$ cat src/rtl/vend_pkg.sv
// Shared definitions for the candy vending machine.
// Holds the payout FSM state encoding, the change-command widths, the
// default hopper timing, and the coin codes used by the vending controller.
package vend_pkg;

  // Change command: count of 1-unit coins plus a single 5-unit coin flag.
  localparam int BEG_W = 3;

  // Default hopper timing, in clk cycles.
  localparam int PULSE_CYCLES_DEF = 4;
  localparam int ACK_TIMEOUT_DEF  = 255;

  // Coin values and the codes the vending controller reports for inserted coins.
  localparam int BEG_VALUE  = 1;
  localparam int OBEG_VALUE = 5;

  typedef enum logic [1:0] {
    COIN_NONE = 2'd0,
    COIN_BEG  = 2'd1,
    COIN_OBEG = 2'd2
  } coin_t;

  // Change-payout FSM states.
  typedef enum logic [2:0] {
    IDLE       = 3'd0,
    OBEG_EJECT = 3'd1,
    OBEG_WAIT  = 3'd2,
    BEG_EJECT  = 3'd3,
    BEG_WAIT   = 3'd4,
    DONE       = 3'd5,
    FAULT      = 3'd6
  } payout_state_t;

  // A command is a request whenever it asks for at least one coin.
  function automatic logic change_req(input logic [BEG_W-1:0] beg, input logic obeg);
    return (beg != '0) | obeg;
  endfunction

endpackage

$ cat src/rtl/change_payout_sync_edge.sv
// sync_edge: brings an asynchronous level into the clk domain through two
// flops and flags its rising edge using a third history flop.
// Ports:
//   clk, reset (async, active-high)
//   raw  - asynchronous level input
//   rise - one-cycle pulse, high while the synchronized level has just risen
module sync_edge (
  input  logic clk,
  input  logic reset,
  input  logic raw,
  output logic rise
);

  logic sync_p0;
  logic sync_p1;
  logic hist_p2;

  always_ff @(posedge clk or posedge reset) begin
    if (reset) begin
      sync_p0 <= 1'b0;
      sync_p1 <= 1'b0;
      hist_p2 <= 1'b0;
    end else begin
      // stage 0/1: metastability filter; stage 2: previous synchronized level
      sync_p0 <= raw;
      sync_p1 <= sync_p0;
      hist_p2 <= sync_p1;
    end
  end

  assign rise = sync_p1 & ~hist_p2;

endmodule

$ cat src/rtl/change_payout.sv
// change_payout: turns a change command (beg coin count + obeg flag) into
// individual eject pulses for the two coin hoppers. The obeg coin is always
// paid first. Each drop must be confirmed by the hopper sensor; a missing
// confirmation parks the FSM in FAULT until reset.
// Ports:
//   clk, reset (async, active-high)
//   change_beg[2:0], change_obeg   - change command from the vending controller
//   beg_sensed, obeg_sensed        - raw asynchronous hopper drop sensors
//   beg_eject, obeg_eject          - hopper eject pulses
//   busy, done, fault, overrun     - status (fault/overrun sticky)
//   beg_left[2:0], obeg_left       - coins still to pay
module change_payout
  import vend_pkg::*;
#(
  parameter int PULSE_CYCLES = PULSE_CYCLES_DEF,
  parameter int ACK_TIMEOUT  = ACK_TIMEOUT_DEF
) (
  input  logic             clk,
  input  logic             reset,
  input  logic [BEG_W-1:0] change_beg,
  input  logic             change_obeg,
  input  logic             beg_sensed,
  input  logic             obeg_sensed,
  output logic             beg_eject,
  output logic             obeg_eject,
  output logic             busy,
  output logic             done,
  output logic             fault,
  output logic             overrun,
  output logic [BEG_W-1:0] beg_left,
  output logic             obeg_left
);

  localparam int PCNT_W = (PULSE_CYCLES > 1) ? $clog2(PULSE_CYCLES) : 1;
  localparam int WCNT_W = (ACK_TIMEOUT  > 1) ? $clog2(ACK_TIMEOUT)  : 1;
  localparam logic [PCNT_W-1:0] PCNT_LAST = PCNT_W'(PULSE_CYCLES - 1);
  localparam logic [WCNT_W-1:0] WCNT_LAST = WCNT_W'(ACK_TIMEOUT - 1);

  payout_state_t     state, state_nxt;
  logic [PCNT_W-1:0] pcnt, pcnt_nxt;
  logic [WCNT_W-1:0] wcnt, wcnt_nxt;
  logic [BEG_W-1:0]  beg_left_nxt;
  logic              obeg_left_nxt;
  logic              req, req_d, req_rise;
  logic              beg_rise, obeg_rise;

  sync_edge u_beg_sync (
    .clk   (clk),
    .reset (reset),
    .raw   (beg_sensed),
    .rise  (beg_rise)
  );

  sync_edge u_obeg_sync (
    .clk   (clk),
    .reset (reset),
    .raw   (obeg_sensed),
    .rise  (obeg_rise)
  );

  assign req      = change_req(change_beg, change_obeg);
  assign req_rise = req & ~req_d;

  always_comb begin
    state_nxt     = state;
    pcnt_nxt      = pcnt;
    wcnt_nxt      = wcnt;
    beg_left_nxt  = beg_left;
    obeg_left_nxt = obeg_left;
    case (state)
      IDLE: begin
        // Only a rising request loads, so a held command never repeats.
        if (req_rise) begin
          beg_left_nxt  = change_beg;
          obeg_left_nxt = change_obeg;
          pcnt_nxt      = '0;
          state_nxt     = change_obeg ? OBEG_EJECT : BEG_EJECT;
        end
      end
      OBEG_EJECT, BEG_EJECT: begin
        if (pcnt == PCNT_LAST) begin
          pcnt_nxt  = '0;
          wcnt_nxt  = '0;
          state_nxt = (state == OBEG_EJECT) ? OBEG_WAIT : BEG_WAIT;
        end else begin
          pcnt_nxt = pcnt + PCNT_W'(1);
        end
      end
      OBEG_WAIT: begin
        // A drop confirmation takes priority over a timeout on the same edge.
        if (obeg_rise) begin
          obeg_left_nxt = 1'b0;
          pcnt_nxt      = '0;
          state_nxt     = (beg_left != '0) ? BEG_EJECT : DONE;
        end else if (wcnt == WCNT_LAST) begin
          state_nxt = FAULT;
        end else begin
          wcnt_nxt = wcnt + WCNT_W'(1);
        end
      end
      BEG_WAIT: begin
        if (beg_rise) begin
          beg_left_nxt = beg_left - BEG_W'(1);
          pcnt_nxt     = '0;
          state_nxt    = (beg_left_nxt != '0) ? BEG_EJECT : DONE;
        end else if (wcnt == WCNT_LAST) begin
          state_nxt = FAULT;
        end else begin
          wcnt_nxt = wcnt + WCNT_W'(1);
        end
      end
      DONE:    state_nxt = IDLE;
      FAULT:   state_nxt = FAULT;
      default: state_nxt = IDLE;
    endcase
  end

  always_ff @(posedge clk or posedge reset) begin
    if (reset) begin
      state     <= IDLE;
      pcnt      <= '0;
      wcnt      <= '0;
      beg_left  <= '0;
      obeg_left <= 1'b0;
      req_d     <= 1'b0;
      overrun   <= 1'b0;
    end else begin
      state     <= state_nxt;
      pcnt      <= pcnt_nxt;
      wcnt      <= wcnt_nxt;
      beg_left  <= beg_left_nxt;
      obeg_left <= obeg_left_nxt;
      req_d     <= req;
      if (req_rise && (state != IDLE)) overrun <= 1'b1;
    end
  end

  // Outputs decode the state register only, so the async reset drops the
  // ejects immediately and no output follows an input combinationally.
  assign obeg_eject = (state == OBEG_EJECT);
  assign beg_eject  = (state == BEG_EJECT);
  assign busy       = (state != IDLE);
  assign done       = (state == DONE);
  assign fault      = (state == FAULT);

endmodule

$ cat config.mk
export PLATFORM = asap7
export DESIGN_NAME = change_payout
export DESIGN_NICKNAME = d
export VERILOG_FILES = /design/src/rtl/vend_pkg.sv /design/src/rtl/change_payout_sync_edge.sv /design/src/rtl/change_payout.sv
export SDC_FILE = /design/constraint.sdc
export NUM_CORES = 1
export LEC_CHECK = 0
export BUFFER_PORTS_ARGS = -buffer_cell BUFx2_ASAP7_75t_R
export CAP_MARGIN = 10
export CORE_MARGIN = 1.2
export CORE_UTILIZATION = 50
export CORNER = WC
export DETAILED_ROUTE_END_ITERATION = 16
export HOLD_SLACK_MARGIN = 12.0
export PLACE_DENSITY_LB_ADDON = 0.12
export SYNTH_ARGS = -nofsm -noshare
export SYNTH_HDL_FRONTEND = slang
export SYNTH_SLANG_ARGS = --single-unit
$ cat constraint.sdc
# times in ps, capacitances in fF
create_clock -name clk -period 949 [get_ports clk]
set_input_delay 94.9 -clock clk [delete_from_list [all_inputs] [get_ports clk]]
set_output_delay 94.9 -clock clk [all_outputs]
set_load 5 [all_outputs]
==> results of run 1 <==
synth_stat cells (2+ instances only):
master / count
BUFx2: 6
OR4x1: 3
OA222x2: 2
OAI22x1: 7
DFFASRHQNx1: 25
BUFx3: 3
NAND2x1: 9
AND2x2: 8
AO21x1: 5
OR3x1: 10
AND3x1: 11
OA21x2: 3
AOI21x1: 4
AO32x1: 2
OR2x2: 7
NOR2x1: 6
INVx1: 26
OA211x2: 4
AND4x1: 3
OR5x1: 2
OAI21x1: 8
AOI22x1: 2
where the power goes:
group / internal [µW] / switching, µW
registers: 28.0 / 11.7
logic: 34.3 / 45.0
clock network: 3.36 / 7.27
kinds of logic (layout without fill, tap and decap cells):
| kind of cell | Yosys count | count (layout) |
|---|---|---|
| other cells | 1 | 25 |
| buf+inv | 36 | 50 |
| simple gates | 64 | 64 |
| xor+xnor | 2 | 2 |
| flops | 25 | 25 |
| compound gates | 39 | 39 |
area by class of cell:
class / count / area [µm²] / area share
Tie cell: 25 / 1.09 / 0.0418
Inverter: 26 / 1.14 / 0.0434
Timing Repair Buffer: 20 / 1.46 / 0.0557
Tap cell: 48 / 1.40 / 0.0535
Sequential cell: 25 / 9.48 / 0.362
Clock buffer: 4 / 0.292 / 0.0111
Multi-Input combinational cell: 105 / 11.3 / 0.433
stage by stage:
step / worst slack [ps] / hold WS, ps / area [µm²] / total power, µW / utilization
after CTS: 422 / 33.7 / 26.2 / 130 / 0.603
after global placement: 447 / 68.4 / 25.7 / 118 / 0.593
after floorplan: 484 / 67.2 / 23.9 / 112 / -
final: 415 / 34.0 / 26.2 / 130 / 0.603
after global routing: 401 / 27.7 / 26.2 / 135 / 0.603
after detailed placement: 431 / 70.0 / 25.7 / 119 / 0.593
state kept, by name, indices dropped and copies added (netlist names):
signal / flops
u_beg_sync.sync_p0: 1
u_beg_sync.hist_p2: 1
pcnt: 2
u_obeg_sync.sync_p1: 1
obeg_left: 1
u_beg_sync.sync_p1: 1
u_obeg_sync.hist_p2: 1
overrun: 1
beg_left: 3
wcnt: 8
req_d: 1
state: 3
u_obeg_sync.sync_p0: 1
worst register-to-register path, delay by kind of cell (launching register included):
family / cells / stage delay, ps
AO/OA/AOI/OAI: 2 / 106
flip-flops: 1 / 172
AND/OR/NAND/NOR: 3 / 227
worst max path at each step:
stage / slack [ps] / start / endpoint
5_1_grt: 401 / state[1] / wcnt[1]
2_1_floorplan: 484 / wcnt[3] / wcnt[1]
4_1_cts: 422 / state[1] / wcnt[1]
6_report: 415 / state[1] / wcnt[5]
3_5_place_dp: 431 / state[1] / wcnt[1]
3_3_place_gp: 447 / state[1] / wcnt[5]
routing by layer:
layer	share of wire	wire length, µm	global-route usage	up-vias
M1	-	-	-	624
M6	0	0	0	0
M2	0.39	158	0.135	931
M3	0.52	211	0.123	88
M4	0.073	30	0.0176	13
M5	0.022	9	0.0148	0
M7	0	0	0	-
timing repair:
item,4_1_cts,5_1_grt
endpoints found under the hold margin,2,0
endpoints found under the setup margin,0,0
setup buffers,0,0
hold buffers,2,0
==> run_results.csv, run 1 <==
group,metric,value,unit
layout,fill_cells,247,
layout,area_growth_syn_to_layout,14.7,%
setup_path,cp_data_arrival_time,578,ps
place,gp_congestion,0.488,
die,dieWidth,9.16,µm
die,die_area,83.9,µm²
yosys,seq_area_frac_synth,0.415,
layout,insertedDiodeCount,0,
power,leakagePower,0.232,µW
power,ir_worst_vdd,1.30,mV
die,die_h,9.16,µm
global_route,grt_pass1_vias,1535,
setup_path,worstRegToRegCells,5,
timing,tns,0,ps
yosys,synthAdderAreaFrac,0,
die,ioPinCount,18,
place,dpl.hpwl,308,µm
cts,cts_root_buf,"BUFx2",
yosys,synth_compound_area_frac,0.215,
place,dp.cells,247,
yosys,netlist_instances,167,
timing,tightest_slew,194,ps
detailed_routing,wirelength,409,µm
timing,max_freq,1.87,GHz
detailed_routing,drc,0,
setup_path,crit_path_start_kind,"flip-flop",
setup_path,crit_slowest_cell,"DFFASRHQNx1",
timing,fin_skew,7.29,ps
yosys,synth_comb_area_leader,"simple AND/OR/NAND/NOR gates",
global_route,grt_usage,0.0603,
setup_path,reg2reg_from,"state[1]",
hold_path,min-delay-start,"obeg_sensed",
cts,clock-sinks,25,
detailed_routing,drt_iter0_drc,54,
cts,clockBufferDepth,2,
yosys,synth_top_area_frac,0.415,
hold_path,min_path_cells,2,
detailed_routing,drt_pass1_iterations,3,
timing,finalSetupViolations,0,
yosys,synth_area_leader_cell,"DFFASRHQNx1",
yosys,ys_top_cells_by_area,"DFFASRHQNx1, INVx1, OAI22x1",
setup_path,critPathCaptureType,"flip-flop",
setup_path,reg2reg_to,"wcnt[5]",
die,start_util,0.526,
timing,period_share,0.563,
detailed_routing,wl_per_cell,1.62,µm
die,fp.coreArea,43.4,µm²
timing,period_minus_slack,534,ps
hold_path,min_to,"u_obeg_sync.sync_p0",
yosys,synth.avg_cell_area,0.137,µm²
timing,rsz0062_at_grt,"no",
detailed_routing,avgViaCountPerCell,6.55,
global_route,grt_pass1_wl,681,µm
setup_path,path_delay_family,"simple AND/OR/NAND/NOR gates",
setup_path,path_depth,5,
cts,path_clk_slew,65,ps
layout,drive_gt1_frac,0.263,
hold_path,hp-class,"input port to flip-flop",
timing,maxSlewHeadroom,0.394,
cts,cts_resized,0,
timing,slew_viol_final,0,
layout,mostFrequentLayoutCells,"INVx1, DFFASRHQNx1, TIEHIx1, BUFx2, AND3x1",
layout,layout.nets,214,
layout,layout.cells.non_filler,253,
detailed_routing,ant_nets,0,
yosys,ys_async_sr_fraction,1.00,
yosys,synth_area,22.8,µm²
yosys,yosys_warnings,1,
setup_path,cp.buffers_inverters,0,
global_route,grt_max_degree,26,
setup_path,cp.required,992,ps
run,maxCapViolCount,0,
yosys,synth-simple-area-share,0.267,
yosys,synth_xor_area_frac,0.0140,
setup_path,crit_path_max_incr_delay,172,ps
yosys,ys_types,33,
cts,numCtsBuffers,3,
power,power_density,4960,nW/µm²
yosys,synth_ff_type,"DFFASRHQNx1",
layout,final_common_cell,"INVx1",
setup_path,worstPathMaxFanout,14,
cts,clk_latency,74,ps
setup_path,criticalPathCategory,"flip-flop to flip-flop",
setup_path,cp_cell_sequence,"NAND2x1, NOR2x1, OR3x1, OA211x2, OAI22x1",
die,fp-row-count,24,
status,status,"complete, no violations",
place,portBuffers,17,
detailed_routing,num_vias,1656,
timing,finalHoldViolations,0,
yosys,synth_seq_cells,25,
global_route,grt-ovfl-total,0,
setup_path,r2r_slack,415,ps
cts,h-tree-depth,1,
cts,cts_tree,"built",
(Power assumes the default switching activity.)
==> run 2, diff against run 1 <==
Clock period 949 ps to 520 ps, I/O delays scaled along.
==> run 2 against run 1 <==
  * Count of clock-buffer cells in the layout unchanged
  * Highest routed layer unchanged
  * Clock power increased by 130%
  * Sequential power increased by 67%
  * Hold slack got worse by 15 ps
  * Wire length increased by 1.5%
  * Cell area increased by 4.1%
  * Largest power group unchanged
  * Via count increased by 4.0%
  * Critical endpoint unchanged
  * Critical path depth unchanged
  * Power increased by 91%
  * Clock skew increased by 1.4 ps
==> run_results.csv, run 2 (synthesized netlist as in run 1, its figures left out) <==
group,metric,value,unit
status,status,"complete, no violations",
detailed_routing,wl_m4,42,µm
cts,cts_root_buf,"BUFx2",
global_route,grt-ovfl-total,0,
detailed_routing,drt_iter0_drc,39,
layout,area_growth_syn_to_layout,19.4,%
cts,clock-sinks,25,
detailed_routing,wirelength,415,µm
place,dpl.hpwl,332,µm
layout,largest_reg_flops,8,
cts,cts_tree,"built",
layout,top_regs,"wcnt x8, beg_left x3, state x3",
setup_path,crit_path_max_incr_delay,145,ps
cts,clockBufferDepth,2,
timing,max_freq,2.06,GHz
power,p_sw,119,µW
die,die_area,83.9,µm²
power,comb_power_share,0.633,
timing,tightest_slew,163,ps
place,gp_congestion,0.512,
die,fp-row-count,24,
run,maxCapViolCount,0,
layout,regMostFlops,"wcnt",
global_route,grt_max_degree,15,
power,intPower,128,µW
timing,maxSlewHeadroom,0.491,
setup_path,cp.buffers_inverters,0,
layout,fin_area,27.3,µm²
layout,multi_input_area,11.3,µm²
setup_path,worstPathMaxFanout,9,
layout,insertedDiodeCount,0,
detailed_routing,drt_pass1_iterations,3,
global_route,grt_pass1_vias,1573,
timing,finalWorstSetupSlack,34.5,ps
cts,clk_latency,75,ps
power,power_density,9080,nW/µm²
detailed_routing,drc,0,
die,fp.coreArea,43.4,µm²
timing,finalHoldViolations,0,
setup_path,cp.required,564,ps
hold_path,hp-class,"input port to flip-flop",
setup_path,crit_slowest_cell,"DFFASRHQNx1",
layout,fill_cells,243,
power,leakagePower,0.249,µW
timing,fin_skew,8.71,ps
setup_path,cp_cell_sequence,"NAND2x1, NOR2x1, OR3x1, OA211x2, OAI22x1",
detailed_routing,wl_per_cell,1.56,µm
power,power_frac_seq,0.268,
power,ir_worst_vdd,2.10,mV
power,pwr-share-clk,0.099,
place,place_ws,48.7,ps
setup_path,path_delay_family,"simple AND/OR/NAND/NOR gates",
layout,drive_gt1_frac,0.307,
setup_path,criticalPathCategory,"flip-flop to flip-flop",
detailed_routing,avgViaCountPerCell,6.47,
timing,tns,0,ps
setup_path,critPathCaptureType,"flip-flop",
detailed_routing,num_vias,1722,
cts,path_clk_slew,64,ps
setup_path,crit_path_start_kind,"flip-flop",
layout,layout.nets,227,
layout,seq_area,9.48,µm²
die,dieWidth,9.16,µm
layout,final_common_cell,"BUFx2",
timing,finalSetupViolations,0,
cts,h-tree-depth,1,
timing,slew_viol_final,0,
place,place_area,26.3,µm²
place,portBuffers,17,
detailed_routing,highest_layer,"M5",
detailed_routing,m2Wirelength,150,µm
die,die_h,9.16,µm
die,ioPinCount,18,
timing,period_minus_slack,486,ps
detailed_routing,wl_m3,213,µm
layout,mostFrequentLayoutCells,"BUFx2, INVx1, DFFASRHQNx1, TIEHIx1, AND3x1",
cts,numCtsBuffers,3,
timing,rsz0062_at_grt,"no",
detailed_routing,ant_nets,0,
die,start_util,0.526,
timing,period_share,0.934,
setup_path,cp_data_arrival_time,530,ps
global_route,grt_pass1_wl,709,µm
power,power.share.switching,0.480,
global_route,grt_usage,0.0622,
## run 2: cell count changes in the layout (fill, tap and decap cells not counted), sizes merged
cell  previous run  this run
BUF             24        37
## run 2: repair_timing
| action | 4_1_cts | 5_1_grt |
|---|---|---|
| hold endpoints to repair | 16 | 1 |
| setup buffers | 0 | 0 |
| resized for setup | 0 | 0 |
| hold buffers | 7 | 1 |
## run 2: stage by stage
| stage | hold WS, ps | total power, µW | std cells | utilization |
|---|---|---|---|---|
| floorplan | 33.1 | 205 | 191 | - |
| global placement | 59.0 | 221 | 254 | 0.605 |
| detailed placement | 58.9 | 223 | 254 | 0.605 |
| CTS | 14.1 | 248 | 265 | 0.627 |
| global route | 13.1 | 257 | 266 | 0.628 |
| finish | 18.7 | 247 | 266 | 0.628 |
## run 2: worst paths after layout
path	startpoint	endpoint	slack, ps	cells after the start
max in group asynchronous	reset	overrun	351	4
hold reg to reg	u_beg_sync.sync_p0	u_beg_sync.sync_p1	66	1
hold / removal	obeg_sensed	u_obeg_sync.sync_p0	19	3
setup / recovery	state[1]	wcnt[5]	34	5
min in group asynchronous	reset	wcnt[0]	28	3
setup reg to reg	state[1]	wcnt[5]	34	5
## run 2: layout make-up
cell class | instances | area share
well taps | 48 | 0.0513
multi-input cells | 105 | 0.416
tie cells | 25 | 0.0401
flip-flops and latches | 25 | 0.348
repair buffers | 33 | 0.0882
inverters | 26 | 0.0417
clock buffers | 4 | 0.0155
## run 2: worst min-delay path: cells and delay by family
kind,cells,cell delay [ps]
buf+inv,3,75
## run 2: routing by layer
layer,vias up,GRT usage
M1,650,-
M2,949,0.140
M3,110,0.129
M4,13,0.0162
M5,0,0.0143
M6,0,0
M7,-,0
## run 2: power groups by stage
| stage | Clock [µW] | Combinational [µW] | Sequential (µW) |
|---|---|---|---|
| 6_report | 24.5 | 157 | 66.3 |
| 3_5_place_dp | 0 | 155 | 67.6 |
| 2_1_floorplan | 0 | 142 | 62.9 |
| 5_1_grt | 26.2 | 164 | 67.5 |
| 3_3_place_gp | 0 | 154 | 67.1 |
| 4_1_cts | 24.9 | 156 | 66.4 |
==> run 3, diff against run 2 <==
Settings changed: CELL_PAD_IN_SITES_DETAIL_PLACEMENT set to 1, CELL_PAD_IN_SITES_GLOBAL_PLACEMENT set to 2, CORE_UTILIZATION 50 to 39.
==> run 3 against run 2 <==
  * Critical path depth is 1 lower
  * Setup slack gained 11 ps
  * Core utilization is 13 points lower
  * Count of clock-buffer cells in the layout did not move
  * Critical endpoint is now fault
==> run_results.csv, run 3 (synthesized netlist as in run 1, its figures left out) <==
group,metric,value,unit
setup_path,cp_cell_sequence,"BUFx2, INVx1, AND3x1, BUFx2",
timing,fin_skew,9.06,ps
timing,maxSlewHeadroom,0.489,
hold_path,min-delay-start,"change_beg[1]",
global_route,grt_pass1_wl,762,µm
layout,top_regs,"wcnt x8, beg_left x3, state x3",
power,power_density,8880,nW/µm²
layout,post-route-util,0.498,
die,die_area,101,µm²
place,portBuffers,17,
setup_path,path_delay_family,"flip-flops",
hold_path,min_to,"beg_left[1]",
timing,period_share,0.913,
setup_path,crit_slowest_cell,"DFFASRHQNx1",
layout,fill_cells,389,
detailed_routing,ant_nets,0,
place,place_area,26.5,µm²
cts,cts_resized,0,
setup_path,cp.buffers_inverters,3,
power,ir_worst_vdd,2.02,mV
setup_path,cp.required,468,ps
power,p_sw,120,µW
timing,whs,27.2,ps
power,power_frac_seq,0.268,
cts,numCtsBuffers,3,
layout,largest_reg_flops,8,
cts,h-tree-depth,1,
setup_path,reg2reg_to,"wcnt[5]",
die,dieWidth,10.1,µm
cts,clock-sinks,25,
detailed_routing,drt_pass1_iterations,2,
setup_path,reg2reg_from,"wcnt[6]",
die,ioPinCount,18,
cts,path_clk_slew,68,ps
layout,drive_gt1_frac,0.314,
setup_path,worstPathMaxFanout,9,
setup_path,cp_data_arrival_time,423,ps
hold_path,hp-class,"input port to flip-flop",
setup_path,criticalPathCategory,"flip-flop to output port",
timing,finalSetupViolations,0,
layout,final_common_cell,"BUFx2",
layout,fin_area,27.5,µm²
power,comb_power_share,0.652,
setup_path,worstRegToRegCells,5,
timing,tns,0,ps
global_route,grt_max_degree,14,
global_route,grt_pass1_vias,1615,
detailed_routing,wirelength,473,µm
power,pwr-share-clk,0.080,
global_route,grt-ovfl-total,0,
cts,clk_latency,76,ps
run,maxCapViolCount,0,
die,fp-row-count,27,
cts,cts_tree,"built",
timing,max_freq,2.11,GHz
detailed_routing,drt_iter0_drc,29,
timing,rsz0062_at_grt,"no",
detailed_routing,drc,0,
detailed_routing,avgViaCountPerCell,6.29,
timing,period_minus_slack,475,ps
detailed_routing,num_vias,1724,
global_route,grt_usage,0.0587,
detailed_routing,wl_per_cell,1.73,µm
layout,mostFrequentLayoutCells,"BUFx2, INVx1, DFFASRHQNx1, TIEHIx1, AND3x1",
power,power.share.switching,0.491,
timing,finalHoldViolations,0,
setup_path,critPathCaptureType,"output port",
die,die_h,10.1,µm
status,status,"complete, no violations",
setup_path,crit_path_start_kind,"flip-flop",
setup_path,r2r_slack,47,ps
die,start_util,0.414,
setup_path,crit_top_cell,"BUFx2",
layout,area_growth_syn_to_layout,20.2,%
layout,regMostFlops,"wcnt",
place,dpl.hpwl,369,µm
place,gp_congestion,0.564,
setup_path,timing.critical_path.from,"state[2]",
layout,layout.nets,229,
cts,clockBufferDepth,2,
timing,slew_viol_final,0,
layout,insertedDiodeCount,0,
power,intPower,124,µW
power,leakagePower,0.249,µW
die,fp.coreArea,55.1,µm²
hold_path,min_path_cells,4,
setup_path,crit_path_max_incr_delay,152,ps
timing,tightest_slew,164,ps
cts,cts_root_buf,"BUFx2",
-- run 3: changes by cell type in the layout (fill, tap and decap cells not counted) --
cell | before | now
BUFx10 | 1 | 0
BUFx2 | 36 | 39
-- run 3: worst max-delay path by stage --
stage / end / slack, ps / cells after the start
floorplan: wcnt[1] / 55 / 6
global placement: wcnt[1] / 56 / 5
detailed placement: wcnt[5] / 51 / 5
CTS: fault / 47 / 4
global route: fault / 26 / 4
finish: fault / 45 / 4
-- run 3: area by class of cell --
type                            count  area (µm²)  share of cell area
Multi-Input combinational cell    105        11.3               0.413
Clock buffer                        4       0.292              0.0106
Tie cell                           25        1.09              0.0398
Sequential cell                    25        9.48               0.345
Timing Repair Buffer               35        2.55              0.0929
Inverter                           26        1.14              0.0414
Tap cell                           54        1.57              0.0574
-- run 3: power by group through the flow --
stage                     sequential [µW]  clock (µW)  combinational, µW
after floorplan                      62.9           0                142
after global placement               66.2           0                157
after detailed placement             66.7           0                158
after CTS                            65.6        19.9                159
after global routing                 66.7        21.3                167
final                                65.4        19.5                159
-- run 3: per-stage QoR --
stage,std cells,total power [µW],setup WS (ps)
finish,274,244,45.4
global placement,261,223,56.5
CTS,272,245,46.7
detailed placement,261,225,51.1
floorplan,191,205,55.4
global route,274,255,26.2
-- run 3: what timing repair did --
action / CTS / global route
setup buffers: 0 / 0
hold buffers: 7 / 2
endpoints found under the hold margin: 16 / 2
setup endpoints to repair: 0 / 0
-- run 3: layer usage --
metal  part of all wire  wire length [µm]  GRT usage  vias to the layer above
M7                    0                 0          0                        -
M6                    0                 0          0                        0
M5                0.023                11     0.0173                        0
M4                0.074                35     0.0175                       11
M3                 0.47               223      0.110                       90
M2                 0.43               202      0.142                      969
M1                    -                 -          -                      654
-- run 3: worst register-to-register path: cells and delay by family (launching register included) --
family,cells,stage delay [ps]
flip-flops,1,125
AND/OR/NAND/NOR,2,153
AO/OA/AOI/OAI,3,173
